==> src/rtl/multiplicador_sequencial_ctrl_pkg.sv <==
// multiplicador_sequencial_ctrl_pkg: shared widths and FSM state encoding for the sequential multiplier
package multiplicador_sequencial_ctrl_pkg;
    localparam int OP_W   = 8;
    localparam int PROD_W = 16;
    typedef enum logic [1:0] {
        OCIOSO = 2'd0,
        SOMA   = 2'd1,
        FIM    = 2'd2
    } estado_t;
endpackage

==> src/rtl/comparador8x8.sv <==
// comparador8x8: 8-bit equality comparator
//   A, B  : operands
//   Igual : high when A == B
module comparador8x8 (
    input  logic [7:0] A,
    input  logic [7:0] B,
    output logic       Igual
);
    assign Igual = (A == B);
endmodule

==> src/rtl/multiplicador_sequencial_ctrl.sv <==
// multiplicador_sequencial_ctrl: 8x8 unsigned multiplier by repeated addition
//   clk, reset     : clock, synchronous active-high reset
//   inicio, A, B   : start request and operands (latched on acceptance in OCIOSO)
//   cancela        : abort, honoured only while accumulating
//   ocupado        : high while accumulating or finishing
//   pronto         : one-cycle done pulse
//   produto        : last completed product
//   overflow       : product does not fit 8 bits
module multiplicador_sequencial_ctrl
    import multiplicador_sequencial_ctrl_pkg::*;
(
    input  logic              clk,
    input  logic              reset,
    input  logic              inicio,
    input  logic              cancela,
    input  logic [OP_W-1:0]   A,
    input  logic [OP_W-1:0]   B,
    output logic              ocupado,
    output logic              pronto,
    output logic [PROD_W-1:0] produto,
    output logic              overflow
);
    estado_t             estado_q, estado_d;
    logic [OP_W-1:0]     a_q, a_d, b_q, b_d, cont_q, cont_d;
    logic [PROD_W-1:0]   acc_q, acc_d, produto_q, produto_d;
    logic                overflow_q, overflow_d, ocupado_q, ocupado_d, pronto_q, pronto_d;
    logic                igual;

    comparador8x8 u_cmp (
        .A     (cont_q),
        .B     (b_q),
        .Igual (igual)
    );

    always_comb begin
        estado_d   = OCIOSO;
        a_d        = a_q;
        b_d        = b_q;
        acc_d      = acc_q;
        cont_d     = cont_q;
        produto_d  = produto_q;
        overflow_d = overflow_q;
        case (estado_q)
            OCIOSO: if (inicio) begin
                a_d      = A;
                b_d      = B;
                acc_d    = '0;
                cont_d   = '0;
                estado_d = SOMA;
            end
            SOMA: if (cancela) begin
                estado_d = OCIOSO;
            end else if (igual) begin
                produto_d  = acc_q;
                overflow_d = |acc_q[PROD_W-1:OP_W];
                estado_d   = FIM;
            end else begin
                acc_d    = acc_q + {{(PROD_W-OP_W){1'b0}}, a_q};
                cont_d   = cont_q + 8'd1;
                estado_d = SOMA;
            end
            default: estado_d = OCIOSO;
        endcase
        // outputs are registered decodes of the next state so they line up with the state flop
        ocupado_d = (estado_d == SOMA) || (estado_d == FIM);
        pronto_d  = (estado_d == FIM);
    end

    always_ff @(posedge clk) begin
        if (reset) begin
            estado_q   <= OCIOSO;
            a_q        <= '0;
            b_q        <= '0;
            acc_q      <= '0;
            cont_q     <= '0;
            produto_q  <= '0;
            overflow_q <= 1'b0;
            ocupado_q  <= 1'b0;
            pronto_q   <= 1'b0;
        end else begin
            estado_q   <= estado_d;
            a_q        <= a_d;
            b_q        <= b_d;
            acc_q      <= acc_d;
            cont_q     <= cont_d;
            produto_q  <= produto_d;
            overflow_q <= overflow_d;
            ocupado_q  <= ocupado_d;
            pronto_q   <= pronto_d;
        end
    end

    assign ocupado  = ocupado_q;
    assign pronto   = pronto_q;
    assign produto  = produto_q;
    assign overflow = overflow_q;
endmodule

==> config.mk <==
export PLATFORM = ihp-sg13g2
export DESIGN_NAME = multiplicador_sequencial_ctrl
export DESIGN_NICKNAME = d
export VERILOG_FILES = /design/src/rtl/multiplicador_sequencial_ctrl_pkg.sv /design/src/rtl/comparador8x8.sv /design/src/rtl/multiplicador_sequencial_ctrl.sv
export SDC_FILE = /design/constraint.sdc
export NUM_CORES = 1
export LEC_CHECK = 0
export BUFFER_PORTS_ARGS = -buffer_cell sg13g2_buf_2
export CORE_MARGIN = 22
export CORE_UTILIZATION = 45
export DETAILED_ROUTE_END_ITERATION = 7
export PLACE_DENSITY = 0.65
export RECOVER_POWER = 25
export SLEW_MARGIN = 25
export SYNTH_ARGS = -nofsm -noshare
export SYNTH_HDL_FRONTEND = slang
export SYNTH_SLANG_ARGS = --single-unit
==> constraint.sdc <==
create_clock -name clk -period 3.97 [get_ports clk]
set_clock_uncertainty 0.05 [all_clocks]
set_input_delay 0.397 -clock clk [delete_from_list [all_inputs] [get_ports clk]]
set_output_delay 0.397 -clock clk [all_outputs]
set_load 0.05 [all_outputs]
### Yosys cells after proc, flatten, opt, wreduce, memory -nomap -nowiden

Index checks and enable logic that the tools add are counted.

| word-level totals | value |
|---|---|
| word-level logic and storage cells | 38 |
| memory bits (writable) | 0 |
| input bits | 20 |
| bits in registers | 61 |
| memories | 0 |
| bits in latches | 0 |
| ROM bits | 0 |

| cells by class | value |
|---|---|
| bitwise operators | 1 |
| reductions and logical operators | 7 |
| equal/unequal tests | 7 |
| divide/modulo/power cells | 0 |
| multiplexer cells | 12 |
| $add $sub $neg | 2 |
| shift operators | 0 |
| multipliers | 0 |
| $lt $le $gt $ge | 0 |

Operators with widths:

| kind | number |
|---|---|
| two-way mux 16 bit | 3 |
| case mux 16 bit (2 select lines) | 1 |
| two-way mux 8 bit | 3 |
| adder 16 x 8 -> 16 bit | 1 |
| case mux 8 bit (2 select lines) | 1 |
| adder 8 x 1 -> 8 bit, second input constant | 1 |
| equality test 8 bit | 1 |
| OR reduction 8 bit | 1 |
| inequality test 2 bit, second input constant | 3 |
| equality test 2 x 1 -> 1 bit, second input constant | 2 |
| two-way mux 2 bit | 2 |
| case mux 2 bit (2 select lines) | 1 |
| AND reduction 4 bit | 1 |
| AND reduction 3 bit | 1 |
| equality test 2 bit, second input constant | 1 |
| logical NOT 2 bit | 1 |
| AND reduction 2 bit | 1 |
| nonzero test 2 bit | 1 |
| logical OR 1 bit | 1 |
| two-way mux 1 bit | 1 |
| inverter 1 bit | 1 |

### Depth between registers and ports, before layout

Gate-level depths: netlist (run 1).

| logic depth | value |
|---|---|
| depth in word-level cells | 6 |
| depth in mapped cells | 9 |

### Hierarchy

A second synthesis (run 1) with hierarchy kept.

| unflattened totals | value |
|---|---|
| cell total of the unflattened synthesis | 365 |
| area, all modules | 5715.1 um^2 |

By module, submodules not included:

| module | seq. area each (um^2) | area each (um^2) | cells each | instances |
|---|---|---|---|---|
| multiplicador_sequencial_ctrl | 2939.3 | 5569.9 | 354 | 1 |
| comparador8x8 | 0.0 | 145.2 | 11 | 1 |

### Least setup slack after synthesis (run 1)

No wires, ideal clock.

| timing path | value |
|---|---|
| path type | input to register |
| from | in cancela |
| to | reg acc_q[15] |
| data arrival time | 1.259 ns |
| slack | 2.540 ns |
| stages on the path | 8 |
| library setup time | 0.122 ns |
| buffers on the path | 1 |
| cell sequence | nor2_1 and2_1 o21ai_1 buf_1 nand2_2 nand4_1 nor3_1 mux2_1 |

| between the ends | value |
|---|---|
| word-level cells in the longest chain between the ends | 2 |

Ends and longest elaborated chain:

| what | RTL line | source |
|---|---|---|
| start: declaration | multiplicador_sequencial_ctrl.sv:15 | `input logic cancela,` |
| inequality test 2 bit (no line) | - |  |
| AND reduction 4 bit (no line) | - |  |
| end signal: assignment | multiplicador_sequencial_ctrl.sv:74 | `acc_q <= '0;` |
| end signal: assignment | multiplicador_sequencial_ctrl.sv:84 | `acc_q <= acc_d;` |
| end: declaration | multiplicador_sequencial_ctrl.sv:25 | `logic [PROD_W-1:0] acc_q, acc_d, produto_q, produto_d;` |

Every way passes these cells.
A chain may end at the register's enable or synchronous reset.

### Worst setup path after layout (run 1)

| timing path | value |
|---|---|
| from | reg cont_q[2] |
| to | reg acc_q[3] |

| between the ends | value |
|---|---|
| word-level cells in the longest chain between the ends | 3 |

Ends and longest elaborated chain:

| what | RTL line | source |
|---|---|---|
| start: declaration | multiplicador_sequencial_ctrl.sv:24 | `logic [OP_W-1:0] a_q, a_d, b_q, b_d, cont_q, cont_d;` |
| start signal: assignment | multiplicador_sequencial_ctrl.sv:85 | `cont_q <= cont_d;` |
| equality test 8 bit | comparador8x8.sv:9 | `assign Igual = (A == B);` |
| inequality test 2 bit (no line) | - |  |
| AND reduction 4 bit (no line) | - |  |

Every way passes these cells.

==> results of run 1 <==
-- logic make-up after synthesis --
kind of cell / after synthesis / synth area share
multiplexers: 11 / 0.0348
buffers and inverters: 31 / 0.0408
other: 1 / 0.00127
AO/OA/AOI/OAI: 67 / 0.110
AND/OR/NAND/NOR: 161 / 0.245
flip-flops: 60 / 0.512
XOR/XNOR: 22 / 0.0557
-- sequential cells by signal, summed over array words and instances (netlist names) --
signal,flops
ocupado,1
a_q,8
b_q,8
produto,16
overflow,1
cont_q,8
pronto,1
estado_q,1
acc_q,16
-- per-layer routing --
layer   global-route usage  part of all wire  vias to the layer above
Metal5                   0                 0                        -
Metal4                   0            0.0032                        0
Metal3              0.0978              0.47                       10
Metal2               0.137              0.52                     1066
Metal1                   -                 -                     1416
-- cells in the final DEF (no fill, tap or decap), types with 8 or more instances in the layout --
cell type	netlist	layout
nand3_1	10	10
mux2_1	11	11
a21oi_1	37	37
nor2_1	28	28
xor2_1	8	8
o21ai_1	24	24
buf_8	1	16
buf_1	15	24
dfrbpq_1	60	60
inv_1	11	15
nand2_1	55	55
and2_1	22	22
xnor2_1	14	14
tiehi	1	60
buf_2	3	36
nor3_1	9	9
or3_1	9	9
-- critical path, stage by stage, from the launching register on --
cell and delay (ns):
dfrbpq_1 0.24, xnor2_1 0.12, nand4_1 0.17, o21ai_1 0.28, buf_1 0.20, buf_1 0.20
mux2_1 0.20, a21oi_1 0.08, nor2_1 0.04
-- power groups by stage --
stage               Sequential (mW)  Combinational, mW  Clock (mW)
floorplan                     0.850             0.0460           0
global placement              0.850             0.0658           0
detailed placement            0.851             0.0668           0
CTS                           0.843             0.0672       0.487
global route                  0.843             0.0768       0.514
finish                        0.842             0.0670       0.476
-- per-stage QoR --
step                setup WS (ns)  instances  instance area (µm²)
finish                       2.26        473                 6910
global route                 2.09        473                 6910
detailed placement           2.19        452                 6500
floorplan                    2.54        412                 6170
global placement             2.23        452                 6500
CTS                          2.27        473                 6910
-- path summary, 6_finish.rpt --
check                          from               endpoint  slack (ns)  cells past startpoint
max reg2reg  cont_q[2]$_SDFFE_PP0P_  acc_q[3]$_SDFFE_PP0P_        2.26                      8
min reg2reg     b_q[4]$_SDFFE_PP0P_    b_q[4]$_SDFFE_PP0P_        0.26                      2
min                            A[5]    a_q[5]$_SDFFE_PP0P_        0.18                      3
max          cont_q[2]$_SDFFE_PP0P_  acc_q[3]$_SDFFE_PP0P_        2.26                      8
-- final cells by class --
| class | instances | area (µm²) |
|---|---|---|
| Clock buffer | 17 | 392 |
| Fill cell | 701 | 5460 |
| Timing Repair Buffer | 60 | 501 |
| Inverter | 11 | 59.9 |
| Tie cell | 60 | 435 |
| Multi-Input combinational cell | 261 | 2560 |
| Clock inverter | 4 | 21.8 |
| Sequential cell | 60 | 2940 |
==> metrics, run 1 <==
pins over their fanout limit=1; Max-cap violations=0; die area=24600 µm²; Worst-Skew Late Latency=0.34 ns; initial antenna violation count=0; Hold Vio Cnt, Final=0; Power Total=1.39 mW; # IOs=39; failing checks=fanout limit; Worst Tran Pin Value=0.300 ns; Comb pwr share=0.048; first-pass GRT wire length=15600 µm; syn_area_per_cell=16.3 µm²; RD Place Congestion=0.506; global route overflow=0; drt wl/cell=20.3 µm; Metal4 WL=31 µm; Internal=1.16 mW; number of synthesis warnings=1; vias per inst=5.27; Cells after Synth=353; crit path max fanout=8; gr usage total=0.0577; Initial Util=0.464; Cell Rows=29; DP HPWL=7580 µm; leading post-synthesis cells by cell area=dfrbpq_1 51%, nand2_1 7.0%, a21oi_1 5.9%, o21ai_1 3.8%, nor2_1 3.5%; core area=12400 µm²; endpoint type of the worst setup path=flip-flop; Syn-to-layout area delta=20.4%; Setup CP Type=flip-flop to flip-flop; Antenna Nets Post-Route=0; Clock Power Share=0.344; clock slew at reported path FFs=0.03 ns; Critical Path AT=1.87 ns; mapped cell area=5740 µm²; hold_buf cts=0; most frequent cell after synthesis=dfrbpq_1; share of cells above drive strength 1=0.121; final clock period utilization by the worst path=0.430; Max Slew Vio Count=0; largest net degree at the start of global routing=17; Seq pwr share=0.608; post-synthesis sequential area ratio=0.512; Yosys cell types=29; area fraction of the dominant cell type after synthesis=0.512; total number of vias=2492; Power per Cell Area=201 nW/µm²; drc violations=0; Tmin final=1.71 ns; Die Wd=157 µm; Hold/Removal Path Class=input port to flip-flop; vias in the first global route=2711; WL final=9600 µm; clock sink total=60; CTS H-tree depth=4; post-cts sizing count=0; CTS Buffer Depth=2; CTS buffer count=17; switch share=0.160; Root Buffer=buf_4; Slew headroom=0.881; outcome=complete, but fails checks; Fin Setup TNS=0 ns; LEAKAGE=371 nW; Startpoint Class=flip-flop; final antenna diode count=0; WL Metal3=4550 µm; setup bufs post-CTS=0; Final setup viols=0; CTS tree=done; Commonest cells post-synth=60 x dfrbpq_1, 55 x nand2_1, 37 x a21oi_1; WP data required=4.13 ns; Port-buffer cells=38; Detailed Route Iter0 Violations=99; die height=157 µm; FF+latch count, synth=60; Util after Layout=0.558; Highest Clock Rate=586 MHz; RSZ-0062 raised after global routing=no; cell taking the most area after synthesis=dfrbpq_1; fin nets=491; Metal2 wire length=5020 µm; Primary FF master, synth=dfrbpq_1; Worst Hold Slack=0.179 ns; Max VDD drop=5.79 mV; 1st-pass router iterations=4; tap cell instance count=0; Switch Pwr=0.221 mW
No activity file was read; power rests on OpenSTA's default activity.
==> run 2, diff against run 1 <==
==> constraint.sdc (replaced) <==
create_clock -name clk -period 1.73 [get_ports clk]
set_clock_uncertainty 0.05 [all_clocks]
set_input_delay 0.173 -clock clk [delete_from_list [all_inputs] [get_ports clk]]
set_output_delay 0.173 -clock clk [all_outputs]
set_load 0.05 [all_outputs]
==> metrics, run 2 (synthesis results as in run 1) <==
# IOs=39 (unchanged); Root Buffer=buf_4; share of cells above drive strength 1=0.0968 (-0.0237); CTS Buffer Depth=2 (unchanged); Initial Util=0.464 (unchanged); Critical Path AT=1.79 ns (-0.08 ns); WL final=10200 µm (+5.9%); fin nets=514 (+4.7%); sequential cell area=2940 µm² (unchanged); Util after Layout=0.584 (+0.0252); Fin Setup TNS=0 ns (unchanged); total number of vias=2600 (+4.3%); gr usage total=0.0602 (+0.00251); Syn-to-layout area delta=25.8%; CTS H-tree depth=4 (unchanged); Max Slew Vio Count=0 (unchanged); Tmin final=1.63 ns (-0.0787 ns); final clock period utilization by the worst path=0.940 (+0.511); DP HPWL=7770 µm (+2.5%); RSZ-0062 raised after global routing=no; clock slew at reported path FFs=0.03 ns (about the same); RD Place Congestion=0.508 (+0.32%); Worst-Skew Late Latency=0.33 ns (about the same); clock sink total=60 (unchanged); vias per inst=5.24 (-0.50%); first-pass GRT wire length=16500 µm (+5.3%); drt wl/cell=20.5 µm (+1.0%); tap cell instance count=0 (unchanged); Hold/Removal Path Class=input port to flip-flop; vias in the first global route=2762 (+1.9%); Max-cap violations=0 (unchanged); die height=157 µm (unchanged); Hold Vio Cnt, Final=0 (unchanged); Power per Cell Area=446 nW/µm² (+120%); WL Metal3=4570 µm (+0.51%); Cell Rows=29 (unchanged); drc violations=0 (unchanged); Port-buffer cells=38 (unchanged); Slew headroom=0.891 (+0.0107); Final setup viols=0 (unchanged); Antenna Nets Post-Route=0 (unchanged); Fill cells=684 (-2.4%); WP data required=1.89 ns (-2.24 ns); Highest Clock Rate=615 MHz (+4.8%); die area=24600 µm² (unchanged); 1st-pass router iterations=4 (unchanged); multi-input logic area=2560 µm² (unchanged); CTS buffer count=17 (unchanged); global route overflow=0 (unchanged); core area=12400 µm² (unchanged); failing checks=fanout limit; Startpoint Class=flip-flop; Max VDD drop=5.74 mV (-0.83%); Metal2 wire length=5520 µm (+10%); largest net degree at the start of global routing=17 (unchanged); CTS tree=done; initial antenna violation count=0 (unchanged); LEAKAGE=356 nW (-3.9%); Detailed Route Iter0 Violations=144 (+45%); pins over their fanout limit=1 (unchanged); Die Wd=157 µm (unchanged); crit path max fanout=5 (-3); Metal4 WL=76 µm (+150%); outcome=complete, but fails checks; Worst Tran Pin Value=0.273 ns (-0.0268 ns); Setup CP Type=flip-flop to flip-flop; most frequent cells in the layout=60 x dfrbpq_1, 60 x tiehi, 55 x nand2_1; endpoint type of the worst setup path=flip-flop; final antenna diode count=0 (unchanged)
==> run 2: changes by cell type in the layout (fill, tap and decap cells not counted) <==
cell           change
buf_4              +3
buf_2             -12
buf_1             +16
dlygate4sd3_1     +16
==> run 2: critical path, stage by stage (launching register included) <==
cell      delay [ns]
dfrbpq_1        0.23
a22oi_1         0.14
or3_1           0.21
a21oi_2         0.12
nor3_1          0.07
or4_1           0.26
buf_1           0.12
nor3_1          0.13
mux2_1          0.19
==> run 2: report_power, final <==
part / switching [mW] / internal, mW / total (mW)
Clock: 0.398 / 0.702 / 1.10
Sequential: 0.0190 / 1.91 / 1.93
Combinational: 0.105 / 0.0771 / 0.183
Total: 0.523 / 2.69 / 3.22
==> run 2: metal layers <==
| layer | track usage | part of all wire | vias to the layer above |
|---|---|---|---|
| Metal1 | - | - | 1466 |
| Metal2 | 0.149 | 0.54 | 1110 |
| Metal3 | 0.0978 | 0.45 | 24 |
| Metal4 | 0 | 0.0075 | 0 |
| Metal5 | 0 | 0 | - |
==> run 2: timing repair <==
| action | CTS | global route |
|---|---|---|
| endpoints found under the hold margin | 16 | 0 |
| setup buffers | 0 | 3 |
| hold buffers | 16 | 0 |
| setup endpoints to repair | 0 | 5 |
| resized for setup | 0 | 1 |
==> run 2: worst paths after layout <==
kind	cells past startpoint	startpoint	slack (ns)	to
max	8	acc_q[0]$_SDFFE_PP0P_	0.10	acc_q[15]$_SDFFE_PP0P_
min reg2reg	2	produto[14]$_SDFFE_PP0P_	0.25	produto[14]$_SDFFE_PP0P_
min	4	cancela	0.07	ocupado$_SDFF_PP0_
max reg2reg	8	acc_q[0]$_SDFFE_PP0P_	0.10	acc_q[15]$_SDFFE_PP0P_
==> run 2: cell type report <==
class	count	area share
repair buffers	83	0.113
clock inverters	4	0.00302
tie cells	60	0.0603
multi-input cells	261	0.354
flip-flops and latches	60	0.407
clock buffers	17	0.0543
inverters	11	0.00830
==> run 2: metrics by stage <==
step	area (µm²)	hold WS, ns	std cells	power [mW]	setup slack, ns
after floorplan	6170	0.229	412	2.06	0.358
after global placement	6550	0.242	456	2.11	0.101
after detailed placement	6550	0.243	456	2.11	0.0589
after CTS	7230	0.0600	493	3.24	0.0388
after global routing	7220	0.0656	496	3.32	0.00650
final	7220	0.0699	496	3.22	0.103
==> run 3, diff against run 2 <==
==> constraint.sdc (replaced) <==
create_clock -name clk -period 2.1 [get_ports clk]
set_clock_uncertainty 0.05 [all_clocks]
set_input_delay 0.21 -clock clk [delete_from_list [all_inputs] [get_ports clk]]
set_output_delay 0.21 -clock clk [all_outputs]
set_load 0.05 [all_outputs]
==> metrics, run 3 (synthesis results as in run 1) <==
outcome=complete, but fails checks; failing checks=fanout limit; Antenna Nets Post-Route=0 (unchanged); Port-buffer cells=38 (unchanged); Hold/Removal Path Class=input port to flip-flop; Worst Tran Pin Value=0.294 ns (+0.0210 ns); CTS buffer count=17 (unchanged); Final setup viols=0 (unchanged); hold path start=B[1]; first-pass GRT wire length=15800 µm (-3.9%); total number of vias=2576 (-0.92%); Max-cap violations=0 (unchanged); Startpoint Class=flip-flop; global route overflow=0 (unchanged); largest net degree at the start of global routing=17 (unchanged); Max VDD drop=2.65 mV (-54%); Highest Clock Rate=579 MHz (-5.8%); sequential cell area=2940 µm² (unchanged); Slew headroom=0.883 (-0.00839); hold_buf cts=15 (-1); Syn-to-layout area delta=24.4%; vias in the first global route=2592 (-6.2%); endpoint type of the worst setup path=flip-flop; pins over their fanout limit=1 (unchanged); RD Place Congestion=0.504 (-0.75%); Hold Vio Cnt, Final=0 (unchanged); clock slew at reported path FFs=0.03 ns (about the same); die area=24600 µm² (unchanged); RR Startpoint=cont_q[4]$_SDFFE_PP0P_; vias per inst=5.27 (+0.50%); Final Non-Filler Cells=489 (-1.4%); fin nets=507 (-1.4%); worst hold endpoint=b_q[1]$_SDFFE_PP0P_; Detailed Route Iter0 Violations=94 (-35%); WL final=9720 µm (-4.4%); Initial Util=0.464 (unchanged); initial antenna violation count=0 (unchanged); Critical Path AT=1.89 ns (+0.10 ns); multi-input logic area=2560 µm² (unchanged); Worst Hold Slack=0.00871 ns (-0.0612 ns); tap cell instance count=0 (unchanged); RSZ-0062 raised after global routing=no; share of cells above drive strength 1=0.0818 (-0.0150); WP data required=2.26 ns (+0.37 ns); LEAKAGE=359 nW (+0.66%); WHS Path Cells=3 (-1); clock sink total=60 (unchanged); final antenna diode count=0 (unchanged); post-cts sizing count=0 (unchanged); crit path max fanout=8 (+3); Root Buffer=buf_4; drc violations=0 (unchanged); Tmin final=1.73 ns (+0.100 ns); Die Wd=157 µm (unchanged); Power per Cell Area=371 nW/µm² (-17%); # IOs=39 (unchanged); Fin Setup TNS=0 ns (unchanged); die height=157 µm (unchanged); Max Slew Vio Count=0 (unchanged); Power Total=2.65 mW (-18%); R2R cell count=10 (+2); setup bufs post-CTS=0 (unchanged); Cell Rows=29 (unchanged); gr usage total=0.0582 (-0.00198); R2R setup slack=0.37 ns (+0.27 ns); final clock period utilization by the worst path=0.822 (-0.118); worst setup margin=0.373 ns (+0.270 ns); CTS Buffer Depth=2 (unchanged); drt wl/cell=19.9 µm (-3.1%); RR Endpoint=acc_q[1]$_SDFFE_PP0P_; core area=12400 µm² (unchanged); Worst-Skew Late Latency=0.34 ns (about the same); Setup WS pre-CTS=0.420 ns (+0.361 ns); 1st-pass router iterations=4 (unchanged); CTS tree=done; most frequent cells in the layout=60 x dfrbpq_1, 60 x tiehi, 55 x nand2_1; DP HPWL=7500 µm (-3.5%); CTS H-tree depth=4 (unchanged); Setup CP Type=flip-flop to flip-flop; Fill cells=700 (+2.3%); Placed Cells=452 (-0.88%)
run 3: changes by cell type in the layout (fill, tap and decap cells not counted), sizes merged:
cell  previous run  this run
buf             84        77
run 3: metrics by stage:
stage / instance area (µm²) / utilization
after global placement: 6500 / 0.525
after detailed placement: 6500 / 0.525
after global routing: 7140 / 0.577
final: 7140 / 0.577
after CTS: 7150 / 0.579
after floorplan: 6170 / -
run 3: worst max-delay path: stages (launching register included):
cell,delay (ns)
dfrbpq_1,0.22
xnor2_1,0.14
nand4_1,0.17
o21ai_1,0.23
buf_1,0.18
buf_1,0.17
buf_1,0.17
nand2b_1,0.10
a21oi_1,0.07
nor2_1,0.07
nor2_1,0.03
run 3: power by group:
| group | total, mW | switching [mW] | internal (mW) |
|---|---|---|---|
| Clock | 0.911 | 0.332 | 0.579 |
| Combinational | 0.145 | 0.0840 | 0.0605 |
| Sequential | 1.59 | 0.0152 | 1.58 |
| Total | 2.65 | 0.431 | 2.22 |
run 3: worst max-delay path by stage:
stage                                 startpoint                endpoint  slack (ns)
after global placement    cont_q[2]$_SDFFE_PP0P_   acc_q[2]$_SDFFE_PP0P_        0.49
final                     cont_q[4]$_SDFFE_PP0P_   acc_q[1]$_SDFFE_PP0P_        0.37
after floorplan            acc_q[0]$_SDFFE_PP0P_  acc_q[15]$_SDFFE_PP0P_        0.73
after global routing      cont_q[2]$_SDFFE_PP0P_   acc_q[1]$_SDFFE_PP0P_        0.23
after detailed placement  cont_q[2]$_SDFFE_PP0P_   acc_q[1]$_SDFFE_PP0P_        0.42
after CTS                 cont_q[4]$_SDFFE_PP0P_   acc_q[1]$_SDFFE_PP0P_        0.38
run 3: final cells by class:
cell class / instances / share of cell area
clock buffer: 17 / 0.0549
clock inverter: 4 / 0.00305
inverter: 11 / 0.00839
multi-input combinational: 261 / 0.358
sequential: 60 / 0.412
tie: 60 / 0.0610
timing repair buffer: 76 / 0.102
run 3: layer usage:
metal | wire length [µm] | part of all wire | vias up | GRT usage
Metal5 | 7 | 0.00072 | - | 0
Metal4 | 217 | 0.022 | 3 | 0.00114
Metal3 | 4480 | 0.46 | 40 | 0.0965
Metal2 | 5020 | 0.52 | 1087 | 0.140
Metal1 | - | - | 1446 | -
